--- config.mk ---
export PLATFORM = asap7
export DESIGN_NAME = accumulator
export DESIGN_NICKNAME = d
export VERILOG_FILES = /design/src/rtl/accumulator_pkg.sv /design/src/rtl/accumulator.sv
export SDC_FILE = /design/constraint.sdc
export NUM_CORES = 1
export LEC_CHECK = 0
export BUFFER_PORTS_ARGS = -buffer_cell BUFx2_ASAP7_75t_R
export CORE_MARGIN = 3
export CORE_UTILIZATION = 35
export CORNER = BC
export CTS_CLUSTER_DIAMETER = 40
export DETAILED_ROUTE_END_ITERATION = 7
export SLEW_MARGIN = 25
export SYNTH_ARGS = -nofsm -noshare
export SYNTH_HDL_FRONTEND = slang
export SYNTH_SLANG_ARGS = --single-unit
--- constraint.sdc ---
# times in ps, capacitances in fF
create_clock -name clock -period 320 [get_ports clock]
set_input_delay 32 -clock clock [delete_from_list [all_inputs] [get_ports clock]]
set_output_delay 32 -clock clock [all_outputs]
set_load 0.5 [all_outputs]
--- src/rtl/accumulator_pkg.sv ---
// Shared width defaults for the accumulator and its companion counter source.
// Both modules import this package so their data widths agree.
package accumulator_pkg;

  localparam int DEFAULT_DATA_WIDTH = 8;
  localparam int DEFAULT_ACC_WIDTH  = 16;

endpackage : accumulator_pkg

--- src/rtl/accumulator.sv ---
// Running-sum sink: adds each accepted unsigned sample into a wrapping register.
// ready comes straight from a flop, so it never depends on valid in the same cycle.
module accumulator
  import accumulator_pkg::*;
#(
  parameter int DATA_WIDTH = DEFAULT_DATA_WIDTH,
  parameter int ACC_WIDTH  = DEFAULT_ACC_WIDTH
) (
  input  logic                  clock,
  input  logic                  reset,
  input  logic                  valid,
  output logic                  ready,
  input  logic [DATA_WIDTH-1:0] data,
  output logic [ACC_WIDTH-1:0]  accumulated
);

  logic                 r_ready;
  logic [ACC_WIDTH-1:0] r_accumulated;
  logic                 w_transfer;
  logic [ACC_WIDTH-1:0] w_addend;

  assign w_transfer = valid & r_ready;
  assign w_addend   = ACC_WIDTH'(data);

  // NOTE: state flops use non-blocking assignment so every flop samples
  // pre-edge values; reset sits first so it overrides a simultaneous transfer.
  always_ff @(posedge clock) begin
    if (reset) begin
      r_ready       <= 1'b0;
      r_accumulated <= '0;
    end else begin
      r_ready <= 1'b1;
      if (w_transfer) r_accumulated <= r_accumulated + w_addend;
    end
  end

  assign ready       = r_ready;
  assign accumulated = r_accumulated;

endmodule : accumulator

==> results of run 1 <==
## layer usage
metal  GRT usage  up-vias
M2        0.0539      701
M4        0.0246       15
M6             0        0
M5       0.00856        0
M1             -      529
M3        0.0521       50
M7             0        -
## worst min-delay path, delay by kind of cell
| family | cells | cell delay, ps |
|---|---|---|
| compound gates | 1 | 16 |
| buf+inv | 1 | 12 |
| simple gates | 1 | 11 |
## final cells by class
| type | count | area share |
|---|---|---|
| inverter | 25 | 0.0552 |
| clock buffer | 4 | 0.0292 |
| tap | 52 | 0.0675 |
| sequential | 17 | 0.221 |
| multi-input combinational | 102 | 0.540 |
| timing repair buffer | 27 | 0.0877 |
## sequential cells by signal, indices dropped and copies added, names as in the netlist
register,count
ready,1
accumulated,16
## power breakdown
| group | internal (µW) | total (µW) | switching [µW] |
|---|---|---|---|
| combinational | 27.2 | 53.0 | 25.8 |
| sequential | 84.1 | 88.8 | 4.66 |
| clock | 54.2 | 85.7 | 31.5 |
## logic make-up after synthesis
group	after synthesis	share of synthesized area
AO/OA/AOI/OAI	31	0.199
XOR/XNOR	15	0.136
adder cells (fa/ha/maj)	5	0.0392
buffers and inverters	28	0.0816
flip-flops	17	0.267
AND/OR/NAND/NOR	51	0.278
## worst paths after layout
| kind | startpoint | end | slack, ps | cells past startpoint |
|---|---|---|---|---|
| max | accumulated[0]$_SDFFE_PP0P_ | accumulated[10]$_SDFFE_PP0P_ | 77 | 10 |
| min | data[0] | accumulated[0]$_SDFFE_PP0P_ | 22 | 3 |
| max reg2reg | accumulated[0]$_SDFFE_PP0P_ | accumulated[10]$_SDFFE_PP0P_ | 77 | 10 |
| min reg2reg | accumulated[13]$_SDFFE_PP0P_ | accumulated[13]$_SDFFE_PP0P_ | 48 | 2 |
## cell usage in the layout, fill, tap and decap left out, types with 2 or more instances in the layout
| master | synthesis | final |
|---|---|---|
| NAND3x1 | 3 | 3 |
| AND4x1 | 2 | 2 |
| INVx2 | 5 | 5 |
| NOR2x1 | 2 | 2 |
| XNOR2x2 | 6 | 6 |
| OA21x2 | 11 | 11 |
| AND2x4 | 2 | 2 |
| OR3x1 | 4 | 4 |
| INVx1 | 18 | 18 |
| MAJx2 | 4 | 4 |
| AND2x2 | 17 | 17 |
| AND3x1 | 6 | 6 |
| OA211x2 | 7 | 7 |
| OAI21x1 | 5 | 5 |
| XNOR2x1 | 8 | 8 |
| BUFx2 | 1 | 30 |
| NAND2x1 | 9 | 9 |
| DFFHQNx1 | 17 | 17 |
| AOI21x1 | 2 | 2 |
## stage by stage
stage	cells	hold WS [ps]	setup slack, ps	cell area, µm²	total power [µW]
2_1_floorplan	147	46.3	84.5	18.6	134
3_3_place_gp	223	47.6	79.3	21.8	145
3_5_place_dp	223	47.7	74.6	21.8	145
4_1_cts	227	21.2	76.9	22.5	229
5_1_grt	227	20.7	67.1	22.5	234
6_report	227	21.5	76.8	22.5	228
==> impl_metrics.prom, run 1 <==
# TYPE chip_impl_metric gauge
chip_impl_info{name="run_status",value="complete, no violations"} 1
chip_impl_metric{name="drt_drc_violations_left",unit=""} 0
chip_impl_metric{name="worst-path-max-fanout",unit=""} 6
chip_impl_metric{name="m2_length",unit="µm"} 146
chip_impl_info{name="synth.cells.most_frequent",value="INVx1, AND2x2, DFFHQNx1, OA21x2, NAND2x1"} 1
chip_impl_metric{name="detail_route.vias_per_cell",unit=""} 5.70
chip_impl_metric{name="fin_crit",unit="ps"} 243
chip_impl_info{name="top_signal_layer_used",value="M5"} 1
chip_impl_metric{name="synth_top_area_share",unit=""} 0.267
chip_impl_metric{name="slew_headroom",unit=""} 0.697
chip_impl_metric{name="grt_start_max_net_pins",unit=""} 19
chip_impl_metric{name="dpl.hpwl",unit="µm"} 335
chip_impl_metric{name="initial_utilization",unit=""} 0.366
chip_impl_metric{name="cts-hold-fix-buffers",unit=""} 0
chip_impl_metric{name="final_hold_viol_count",unit=""} 0
chip_impl_info{name="crit_path_end_kind",value="flip-flop"} 1
chip_impl_info{name="cp_top_family",value="simple AND/OR/NAND/NOR gates"} 1
chip_impl_metric{name="power.ir.vdd_worst",unit="µV"} 2490
chip_impl_info{name="critical_path.cell_chain",value="INVx1, AND2x2, FAx1, INVx1, MAJx2, AND5x2, OA21x2, OA211x2, XNOR2x1, AND2x4"} 1
chip_impl_metric{name="ctsHtreeMaxLevel",unit=""} 1
chip_impl_metric{name="synth_cell_types",unit=""} 37
chip_impl_metric{name="ys_async_sr_fraction",unit=""} 0
chip_impl_metric{name="post_cts.repair.setup_buffers",unit=""} 0
chip_impl_info{name="clock-root-buffer",value="BUFx2"} 1
chip_impl_metric{name="post_cts.resized_instances",unit=""} 0
chip_impl_metric{name="floorplan.die.width",unit="µm"} 13.3
chip_impl_metric{name="insertedDiodeCount",unit=""} 0
chip_impl_metric{name="gr_overflow_total",unit=""} 0
chip_impl_metric{name="cp_num_buf_inv",unit=""} 2
chip_impl_metric{name="floorplan.rows",unit=""} 26
chip_impl_metric{name="initialDrtViolationCount",unit=""} 30
chip_impl_metric{name="cap_viol_max_count",unit=""} 0
chip_impl_metric{name="wl_per_cell",unit="µm"} 1.76
chip_impl_metric{name="clock_sinks",unit=""} 17
chip_impl_metric{name="register_area",unit="µm²"} 4.96
chip_impl_metric{name="syn_inst_count",unit=""} 147
chip_impl_metric{name="multi_input_comb_area",unit="µm²"} 12.1
chip_impl_info{name="post_synth_main_area_contributors",value="DFFHQNx1, AND2x2, XNOR2x1"} 1
chip_impl_metric{name="dr_wl_m4",unit="µm"} 60
chip_impl_metric{name="final_antenna_net_count",unit=""} 0
chip_impl_metric{name="min_period_over_period",unit=""} 0.760
chip_impl_metric{name="crit_arrival",unit="ps"} 274
chip_impl_metric{name="filler_cell_count",unit=""} 273
chip_impl_metric{name="finalClockSkew",unit="ps"} 3.35
chip_impl_metric{name="timing.critical_path.required",unit="ps"} 351
chip_impl_metric{name="synth.net_count",unit=""} 159
chip_impl_metric{name="routed-wl-m3",unit="µm"} 177
chip_impl_metric{name="seq_area_frac_synth",unit=""} 0.267
chip_impl_metric{name="clk_pin_slew_worst_paths",unit="ps"} 28
chip_impl_metric{name="final_nets",unit=""} 188
chip_impl_metric{name="numPortBuffers",unit=""} 27
chip_impl_info{name="tritoncts_clock_tree",value="done"} 1
chip_impl_metric{name="routed_via_count",unit=""} 1295
chip_impl_info{name="post-synth-top-count-cell",value="INVx1"} 1
chip_impl_metric{name="grt_util_all_layers",unit=""} 0.0283
chip_impl_metric{name="fp.dieArea",unit="µm²"} 177
chip_impl_info{name="critical-path-top-cell-by-count",value="INVx1"} 1
chip_impl_metric{name="powerDensity",unit="nW/µm²"} 10100
chip_impl_metric{name="synth.cell_area",unit="µm²"} 18.6
chip_impl_info{name="synth.largest_area_cell",value="DFFHQNx1"} 1
chip_impl_info{name="dominant_synthesized_flop_cell",value="DFFHQNx1"} 1
chip_impl_metric{name="insertion_delay",unit="ps"} 35
chip_impl_metric{name="core_area",unit="µm²"} 50.8
chip_impl_info{name="setup.worst_path.class",value="reg -> reg"} 1
chip_impl_metric{name="place.gp.congestion",unit=""} 0.492
chip_impl_info{name="cp-start-kind",value="flip-flop"} 1
chip_impl_metric{name="tritoncts_buffer_count",unit=""} 3
chip_impl_metric{name="final.setup.tns",unit="ps"} 0
chip_impl_metric{name="grt_pass1_vias",unit=""} 1287
chip_impl_metric{name="ios",unit=""} 28
chip_impl_metric{name="timing_worst_slew_pin_value",unit="ps"} 96.9
chip_impl_metric{name="fmax",unit="MHz"} 4110
chip_impl_metric{name="deepest_clock_path_buffer_count",unit=""} 2
chip_impl_metric{name="syn2layout_area_growth",unit="%"} 20.8
chip_impl_metric{name="layout-drive-gt1-share",unit=""} 0.531
chip_impl_metric{name="synth.ff_latch_count",unit=""} 17
chip_impl_metric{name="wire_length_of_the_first_global_routing_pass",unit="µm"} 650
chip_impl_metric{name="drt_first_pass_iters",unit=""} 2
chip_impl_metric{name="power.leakage",unit="µW"} 0.0152
chip_impl_metric{name="report.final.setup_viol",unit=""} 0
chip_impl_metric{name="floorplan.die.height",unit="µm"} 13.3
chip_impl_metric{name="synth_area_per_cell",unit="µm²"} 0.126
chip_impl_info{name="hold_path.class",value="in -> reg"} 1
chip_impl_info{name="crit_path_top_delay_cell",value="DFFHQNx1"} 1
chip_impl_metric{name="ys.warnings.count",unit=""} 1
chip_impl_metric{name="wl",unit="µm"} 399
chip_impl_metric{name="slew_violations",unit=""} 0
chip_impl_metric{name="final_util",unit=""} 0.442
chip_impl_info{name="rsz0062_at_grt",value="false"} 1
chip_impl_metric{name="cpPeakStageDelay",unit="ps"} 46
Note: power is estimated with default switching activity, not from simulation.
==> run 2, diff against run 1 <==
==> constraint.sdc (replaced) <==
# times in ps, capacitances in fF
create_clock -name clock -period 215 [get_ports clock]
set_input_delay 21.5 -clock clock [delete_from_list [all_inputs] [get_ports clock]]
set_output_delay 21.5 -clock clock [all_outputs]
set_load 0.5 [all_outputs]
==> impl_metrics.prom, run 2 (synthesized netlist as in run 1, its figures left out) <==
# TYPE chip_impl_metric gauge
chip_impl_metric{name="layout.cell_area.non_filler",unit="µm²"} 23.1
chip_impl_metric{name="post_dp_cell_area",unit="µm²"} 22.4
chip_impl_info{name="hold_path.class",value="in -> reg"} 1
chip_impl_metric{name="fmax",unit="MHz"} 4370
chip_impl_metric{name="timing.critical_path.required",unit="ps"} 242
chip_impl_info{name="crit_path_end_kind",value="flip-flop"} 1
chip_impl_metric{name="largest_reg_flops",unit=""} 16
chip_impl_metric{name="layout-drive-gt1-share",unit=""} 0.557
chip_impl_metric{name="tritoncts_buffer_count",unit=""} 3
chip_impl_metric{name="fin_crit",unit="ps"} 229
chip_impl_info{name="cp_top_family",value="simple AND/OR/NAND/NOR gates"} 1
chip_impl_metric{name="wl_per_cell",unit="µm"} 1.72
chip_impl_metric{name="p_int",unit="µW"} 220
chip_impl_metric{name="syn2layout_area_growth",unit="%"} 24.4
chip_impl_metric{name="timing_worst_slew_pin_value",unit="ps"} 77.1
chip_impl_metric{name="p_seq_frac",unit=""} 0.427
chip_impl_metric{name="drt_first_pass_iters",unit=""} 4
chip_impl_metric{name="cts-hold-fix-buffers",unit=""} 0
chip_impl_info{name="cp-startpoint",value="accumulated[0]$_SDFFE_PP0P_"} 1
chip_impl_metric{name="final_cells",unit=""} 237
chip_impl_info{name="most_used_cells_in_the_layout_excluding_fill_and_tap_cells",value="BUFx2, INVx1, AND2x2, DFFHQNx1, OA21x2"} 1
chip_impl_info{name="mostFrequentLayoutCell",value="BUFx2"} 1
chip_impl_info{name="worstReg2RegEnd",value="accumulated[10]$_SDFFE_PP0P_"} 1
chip_impl_metric{name="cap_viol_max_count",unit=""} 0
chip_impl_metric{name="worst-path-max-fanout",unit=""} 6
chip_impl_info{name="termination_of_the_worst_setup_path",value="accumulated[10]$_SDFFE_PP0P_"} 1
chip_impl_info{name="critical-path-top-cell-by-count",value="INVx1"} 1
chip_impl_metric{name="net-switching-power",unit="µW"} 87.6
chip_impl_metric{name="filler_cell_count",unit=""} 267
chip_impl_metric{name="sum_of_internal_switching_and_leakage_power",unit="µW"} 308
chip_impl_metric{name="floorplan.die.width",unit="µm"} 13.3
chip_impl_metric{name="logic_depth_of_the_worst_setup_path_including_buffers",unit=""} 10
chip_impl_metric{name="final_antenna_net_count",unit=""} 0
chip_impl_metric{name="final_util",unit=""} 0.455
chip_impl_metric{name="ios",unit=""} 28
chip_impl_metric{name="multi_input_comb_area",unit="µm²"} 12.1
chip_impl_metric{name="numPortBuffers",unit=""} 27
chip_impl_metric{name="final_nets",unit=""} 198
chip_impl_metric{name="insertedDiodeCount",unit=""} 0
chip_impl_metric{name="finalClockSkew",unit="ps"} 2.42
chip_impl_metric{name="final.setup.tns",unit="ps"} -81.8
chip_impl_metric{name="grt_start_max_net_pins",unit=""} 15
chip_impl_metric{name="initial_utilization",unit=""} 0.366
chip_impl_metric{name="detail_route.vias_per_cell",unit=""} 5.73
chip_impl_metric{name="post_cts.resized_instances",unit=""} 0
chip_impl_info{name="rsz0062_at_grt",value="true"} 1
chip_impl_metric{name="fp.dieArea",unit="µm²"} 177
chip_impl_metric{name="ctsHtreeMaxLevel",unit=""} 1
chip_impl_info{name="tritoncts_clock_tree",value="done"} 1
chip_impl_metric{name="routed_via_count",unit=""} 1358
chip_impl_metric{name="worst-r2r-setup-slack",unit="ps"} -14
chip_impl_info{name="crit_path_top_delay_cell",value="DFFHQNx1"} 1
chip_impl_metric{name="powerDensity",unit="nW/µm²"} 13300
chip_impl_info{name="setup.worst_path.class",value="reg -> reg"} 1
chip_impl_metric{name="slew_violations",unit=""} 0
chip_impl_metric{name="grt_util_all_layers",unit=""} 0.0279
chip_impl_metric{name="gr_overflow_total",unit=""} 0
chip_impl_metric{name="core_area",unit="µm²"} 50.8
chip_impl_metric{name="report.final.setup_viol",unit=""} 8
chip_impl_metric{name="clock_power_share",unit=""} 0.297
chip_impl_metric{name="clock_sinks",unit=""} 17
chip_impl_metric{name="wire_length_of_the_first_global_routing_pass",unit="µm"} 648
chip_impl_metric{name="dpl.hpwl",unit="µm"} 349
chip_impl_metric{name="clk_pin_slew_worst_paths",unit="ps"} 24
chip_impl_metric{name="swShare",unit=""} 0.284
chip_impl_metric{name="worst-r2r-cell-count",unit=""} 10
chip_impl_info{name="run_status",value="finished, violations left"} 1
chip_impl_metric{name="drt_drc_violations_left",unit=""} 0
chip_impl_info{name="violated_checks",value="setup timing"} 1
chip_impl_info{name="critical_path.cell_chain",value="INVx1, AND2x2, FAx1, INVx1, MAJx2, AND5x2, OA21x2, OA211x2, XNOR2x1, AND2x4"} 1
chip_impl_metric{name="final_hold_viol_count",unit=""} 0
chip_impl_metric{name="place.gp.congestion",unit=""} 0.491
chip_impl_metric{name="worst_slack",unit="ps"} -13.9
chip_impl_metric{name="power.ir.vdd_worst",unit="µV"} 2370
chip_impl_metric{name="floorplan.die.height",unit="µm"} 13.3
chip_impl_metric{name="slew_headroom",unit=""} 0.759
chip_impl_info{name="regToRegStartpoint",value="accumulated[0]$_SDFFE_PP0P_"} 1
chip_impl_metric{name="power.leakage",unit="µW"} 0.0159
chip_impl_metric{name="register_area",unit="µm²"} 4.96
chip_impl_metric{name="insertion_delay",unit="ps"} 34
chip_impl_metric{name="grt_pass1_vias",unit=""} 1346
chip_impl_metric{name="crit_arrival",unit="ps"} 256
chip_impl_metric{name="wl",unit="µm"} 408
chip_impl_metric{name="min_period_over_period",unit=""} 1.06
chip_impl_info{name="cp-start-kind",value="flip-flop"} 1
chip_impl_metric{name="cp_num_buf_inv",unit=""} 2
chip_impl_metric{name="power_frac_comb",unit=""} 0.276
chip_impl_info{name="clock-root-buffer",value="BUFx2"} 1
chip_impl_metric{name="deepest_clock_path_buffer_count",unit=""} 2
chip_impl_metric{name="cpPeakStageDelay",unit="ps"} 41
chip_impl_metric{name="initialDrtViolationCount",unit=""} 25
chip_impl_metric{name="floorplan.rows",unit=""} 26
chip_impl_metric{name="dp.cells",unit=""} 230
run 2: power by group through the flow:
stage | Combinational (µW) | Sequential [µW] | Clock [µW]
4_1_cts | 85.6 | 132 | 94.1
3_3_place_gp | 83.9 | 136 | 0
6_report | 85.1 | 132 | 91.5
5_1_grt | 89.7 | 132 | 96.8
3_5_place_dp | 84.7 | 136 | 0
2_1_floorplan | 63.2 | 136 | 0
run 2: how the worst min path moves through the flow:
stage	startpoint	endpoint	cells after the start
2_1_floorplan	data[0]	accumulated[0]$_SDFFE_PP0P_	2
3_3_place_gp	accumulated[13]$_SDFFE_PP0P_	accumulated[13]$_SDFFE_PP0P_	2
3_5_place_dp	accumulated[13]$_SDFFE_PP0P_	accumulated[13]$_SDFFE_PP0P_	2
4_1_cts	reset	ready$_DFF_P_	2
5_1_grt	data[0]	accumulated[0]$_SDFFE_PP0P_	3
6_report	data[0]	accumulated[0]$_SDFFE_PP0P_	3
run 2: final cells by class:
| type | count | area share |
|---|---|---|
| multi-input cells | 102 | 0.524 |
| flip-flops and latches | 17 | 0.214 |
| repair buffers | 37 | 0.123 |
| well taps | 52 | 0.0656 |
| inverters | 25 | 0.0536 |
| clock buffers | 4 | 0.0195 |
run 2: tightest hold or removal path, stage by stage:
cell and delay [ps]:
BUFx2 12, AND3x1 11, OA21x2 16
run 2: metrics by stage:
stage	hold WS, ps	worst slack, ps
floorplan	36.2	-20.5
global placement	48.6	-18.4
detailed placement	48.9	-21.6
CTS	11.8	-12.8
global route	12.2	-22.7
finish	12.9	-13.9
run 2: metal layers:
metal	vias up	wire [µm]	track usage
M7	-	0	0
M6	0	0	0
M5	0	22	0.0115
M4	14	50	0.0184
M3	62	175	0.0494
M2	730	159	0.0579
M1	552	-	-
run 2: timing repair:
action	4_1_cts	5_1_grt
setup buffers	2	1
hold endpoints to repair	0	0
setup endpoints to repair	8	8
pin swaps	12	3
gates cloned	0	0
==> run 3, diff against run 2 <==
==> constraint.sdc (replaced) <==
# times in ps, capacitances in fF
create_clock -name clock -period 230 [get_ports clock]
set_input_delay 23 -clock clock [delete_from_list [all_inputs] [get_ports clock]]
set_output_delay 23 -clock clock [all_outputs]
set_load 0.5 [all_outputs]
==> impl_metrics.prom, run 3 (synthesized netlist as in run 1, its figures left out) <==
# TYPE chip_impl_metric gauge
chip_impl_metric{name="report.final.setup_viol",unit=""} 1
chip_impl_metric{name="grt_pass1_vias",unit=""} 1341
chip_impl_info{name="cp-start-kind",value="flip-flop"} 1
chip_impl_metric{name="floorplan.die.height",unit="µm"} 13.3
chip_impl_info{name="top_signal_layer_used",value="M5"} 1
chip_impl_metric{name="wire_length_of_the_first_global_routing_pass",unit="µm"} 654
chip_impl_metric{name="fmax",unit="MHz"} 4340
chip_impl_metric{name="final_nets",unit=""} 203
chip_impl_metric{name="core_area",unit="µm²"} 50.8
chip_impl_metric{name="deepest_clock_path_buffer_count",unit=""} 2
chip_impl_metric{name="slew_violations",unit=""} 0
chip_impl_metric{name="powerDensity",unit="nW/µm²"} 12200
chip_impl_metric{name="layout-drive-gt1-share",unit=""} 0.568
chip_impl_metric{name="cpPeakStageDelay",unit="ps"} 41
chip_impl_metric{name="cell_depth_of_the_worst_min_delay_path",unit=""} 3
chip_impl_metric{name="dp.cells",unit=""} 229
chip_impl_metric{name="timing.critical_path.required",unit="ps"} 257
chip_impl_metric{name="crit_arrival",unit="ps"} 257
chip_impl_metric{name="worst-path-max-fanout",unit=""} 6
chip_impl_metric{name="initialDrtViolationCount",unit=""} 28
chip_impl_metric{name="insertedDiodeCount",unit=""} 0
chip_impl_metric{name="slew_headroom",unit=""} 0.701
chip_impl_metric{name="drt_first_pass_iters",unit=""} 2
chip_impl_metric{name="final_hold_viol_count",unit=""} 0
chip_impl_metric{name="worst-r2r-setup-slack",unit="ps"} -0.4
chip_impl_metric{name="finalClockSkew",unit="ps"} 2.66
chip_impl_metric{name="clock_sinks",unit=""} 17
chip_impl_metric{name="p_seq_frac",unit=""} 0.421
chip_impl_metric{name="dr_wl_m4",unit="µm"} 56
chip_impl_metric{name="numPortBuffers",unit=""} 27
chip_impl_info{name="setup.worst_path.class",value="reg -> reg"} 1
chip_impl_metric{name="power_frac_comb",unit=""} 0.287
chip_impl_metric{name="logic_depth_of_the_worst_setup_path_including_buffers",unit=""} 10
chip_impl_info{name="violated_checks",value="setup timing"} 1
chip_impl_metric{name="ios",unit=""} 28
chip_impl_metric{name="place.gp.congestion",unit=""} 0.489
chip_impl_metric{name="cts-hold-fix-buffers",unit=""} 0
chip_impl_info{name="run_status",value="finished, violations left"} 1
chip_impl_info{name="most_used_cells_in_the_layout_excluding_fill_and_tap_cells",value="BUFx2, INVx1, AND2x2, DFFHQNx1, OA21x2"} 1
chip_impl_metric{name="floorplan.die.width",unit="µm"} 13.3
chip_impl_info{name="critical_path.cell_chain",value="INVx1, AND2x2, FAx1, INVx1, MAJx2, AND5x2, OA21x2, OA211x2, XNOR2x1, AND2x4"} 1
chip_impl_metric{name="fp.dieArea",unit="µm²"} 177
chip_impl_info{name="critical-path-top-cell-by-count",value="INVx1"} 1
chip_impl_metric{name="wl_per_cell",unit="µm"} 1.69
chip_impl_info{name="tritoncts_clock_tree",value="done"} 1
chip_impl_info{name="cp_top_family",value="simple AND/OR/NAND/NOR gates"} 1
chip_impl_metric{name="sum_of_internal_switching_and_leakage_power",unit="µW"} 293
chip_impl_metric{name="grt_util_all_layers",unit=""} 0.0280
chip_impl_metric{name="min_period_over_period",unit=""} 1.00
chip_impl_info{name="crit_path_top_delay_cell",value="DFFHQNx1"} 1
chip_impl_info{name="mostFrequentLayoutCell",value="BUFx2"} 1
chip_impl_metric{name="timing_worst_slew_pin_value",unit="ps"} 95.6
chip_impl_metric{name="post_dp_cell_area",unit="µm²"} 22.3
chip_impl_metric{name="routed-wl-m3",unit="µm"} 173
chip_impl_metric{name="initial_utilization",unit=""} 0.366
chip_impl_info{name="hold_path.class",value="in -> reg"} 1
chip_impl_metric{name="ctsHtreeMaxLevel",unit=""} 1
chip_impl_metric{name="worst_slack",unit="ps"} -0.396
chip_impl_metric{name="m2_length",unit="µm"} 160
chip_impl_metric{name="insertion_delay",unit="ps"} 33
chip_impl_metric{name="fin_crit",unit="ps"} 230
chip_impl_info{name="clock-root-buffer",value="BUFx2"} 1
chip_impl_metric{name="cap_viol_max_count",unit=""} 0
chip_impl_metric{name="cp_num_buf_inv",unit=""} 2
chip_impl_metric{name="net-switching-power",unit="µW"} 82.8
chip_impl_metric{name="floorplan.rows",unit=""} 26
chip_impl_metric{name="syn2layout_area_growth",unit="%"} 28.7
chip_impl_metric{name="largest_reg_flops",unit=""} 16
chip_impl_metric{name="p_int",unit="µW"} 210
chip_impl_metric{name="routed_via_count",unit=""} 1382
chip_impl_metric{name="dpl.hpwl",unit="µm"} 338
chip_impl_info{name="rsz0062_at_grt",value="true"} 1
chip_impl_metric{name="swShare",unit=""} 0.283
chip_impl_metric{name="layout.cell_area.non_filler",unit="µm²"} 23.9
chip_impl_info{name="crit_path_end_kind",value="flip-flop"} 1
chip_impl_metric{name="tritoncts_buffer_count",unit=""} 3
chip_impl_metric{name="drt_drc_violations_left",unit=""} 0
chip_impl_metric{name="wl",unit="µm"} 408
chip_impl_metric{name="power.ir.vdd_worst",unit="µV"} 2970
chip_impl_metric{name="grt_start_max_net_pins",unit=""} 19
chip_impl_metric{name="detail_route.vias_per_cell",unit=""} 5.71
chip_impl_metric{name="gr_overflow_total",unit=""} 0
chip_impl_metric{name="clk_pin_slew_worst_paths",unit="ps"} 24
chip_impl_metric{name="worst-r2r-cell-count",unit=""} 10
chip_impl_metric{name="power.leakage",unit="µW"} 0.0169
chip_impl_metric{name="clock_power_share",unit=""} 0.292
chip_impl_metric{name="final_cells",unit=""} 242
chip_impl_metric{name="final_antenna_net_count",unit=""} 0
[run 3: cell types whose count changed in the layout (fill, tap and decap cells not counted)]
cell / change
BUFx6f: +6
BUFx2: -1
[run 3: through the flow]
step	setup TNS, ps	worst slack, ps	hold slack [ps]	util
after detailed placement	-28.4	-7.19	48.8	0.439
after floorplan	-12.7	-5.50	37.7	-
after global routing	-57.2	-11.0	15.2	0.471
final	-0.396	-0.396	15.8	0.471
after global placement	-5.55	-2.67	48.7	0.439
after CTS	0	0.227	14.9	0.462
[run 3: cell type report]
class / instances / area, µm²
Fill cell: 269 / 26.9
Multi-Input combinational cell: 102 / 12.1
Sequential cell: 17 / 4.96
Timing Repair Buffer: 42 / 3.65
Tap cell: 52 / 1.52
Inverter: 25 / 1.24
Clock buffer: 4 / 0.452
[run 3: metal layers]
metal | track usage | vias to the layer above
M7 | 0 | -
M6 | 0 | 0
M5 | 0.00811 | 0
M4 | 0.0217 | 13
M3 | 0.0489 | 57
M2 | 0.0589 | 752
M1 | - | 560
[run 3: worst paths after layout]
| check | start | end |
|---|---|---|
| worst min register to register | accumulated[13]$_SDFFE_PP0P_ | accumulated[13]$_SDFFE_PP0P_ |
| worst max register to register | accumulated[0]$_SDFFE_PP0P_ | accumulated[10]$_SDFFE_PP0P_ |
| worst min-delay path | data[0] | accumulated[0]$_SDFFE_PP0P_ |
| worst max-delay path | accumulated[0]$_SDFFE_PP0P_ | accumulated[10]$_SDFFE_PP0P_ |
[run 3: timing repair]
| action | CTS | global route |
|---|---|---|
| endpoints found under the setup margin | 5 | 9 |
| resized for setup | 0 | 7 |
| gates cloned | 0 | 0 |
| pin swaps | 4 | 4 |
| setup buffers | 8 | 2 |
[run 3: worst register-to-register path, stage by stage, from the launching register on]
cell and delay [ps]:
DFFHQNx1 41, INVx1 12, AND2x2 18, FAx1 17
INVx1 13, MAJx2 21, AND5x2 25, OA21x2 22
OA211x2 23, XNOR2x1 16, AND2x4 16
[run 3: power by group through the flow]
stage	combinational [µW]	clock (µW)	sequential (µW)
2_1_floorplan	59.1	0	127
3_3_place_gp	76.8	0	128
3_5_place_dp	77.6	0	128
4_1_cts	81.5	87.7	123
5_1_grt	88.6	90.4	124
6_report	84.0	85.5	123
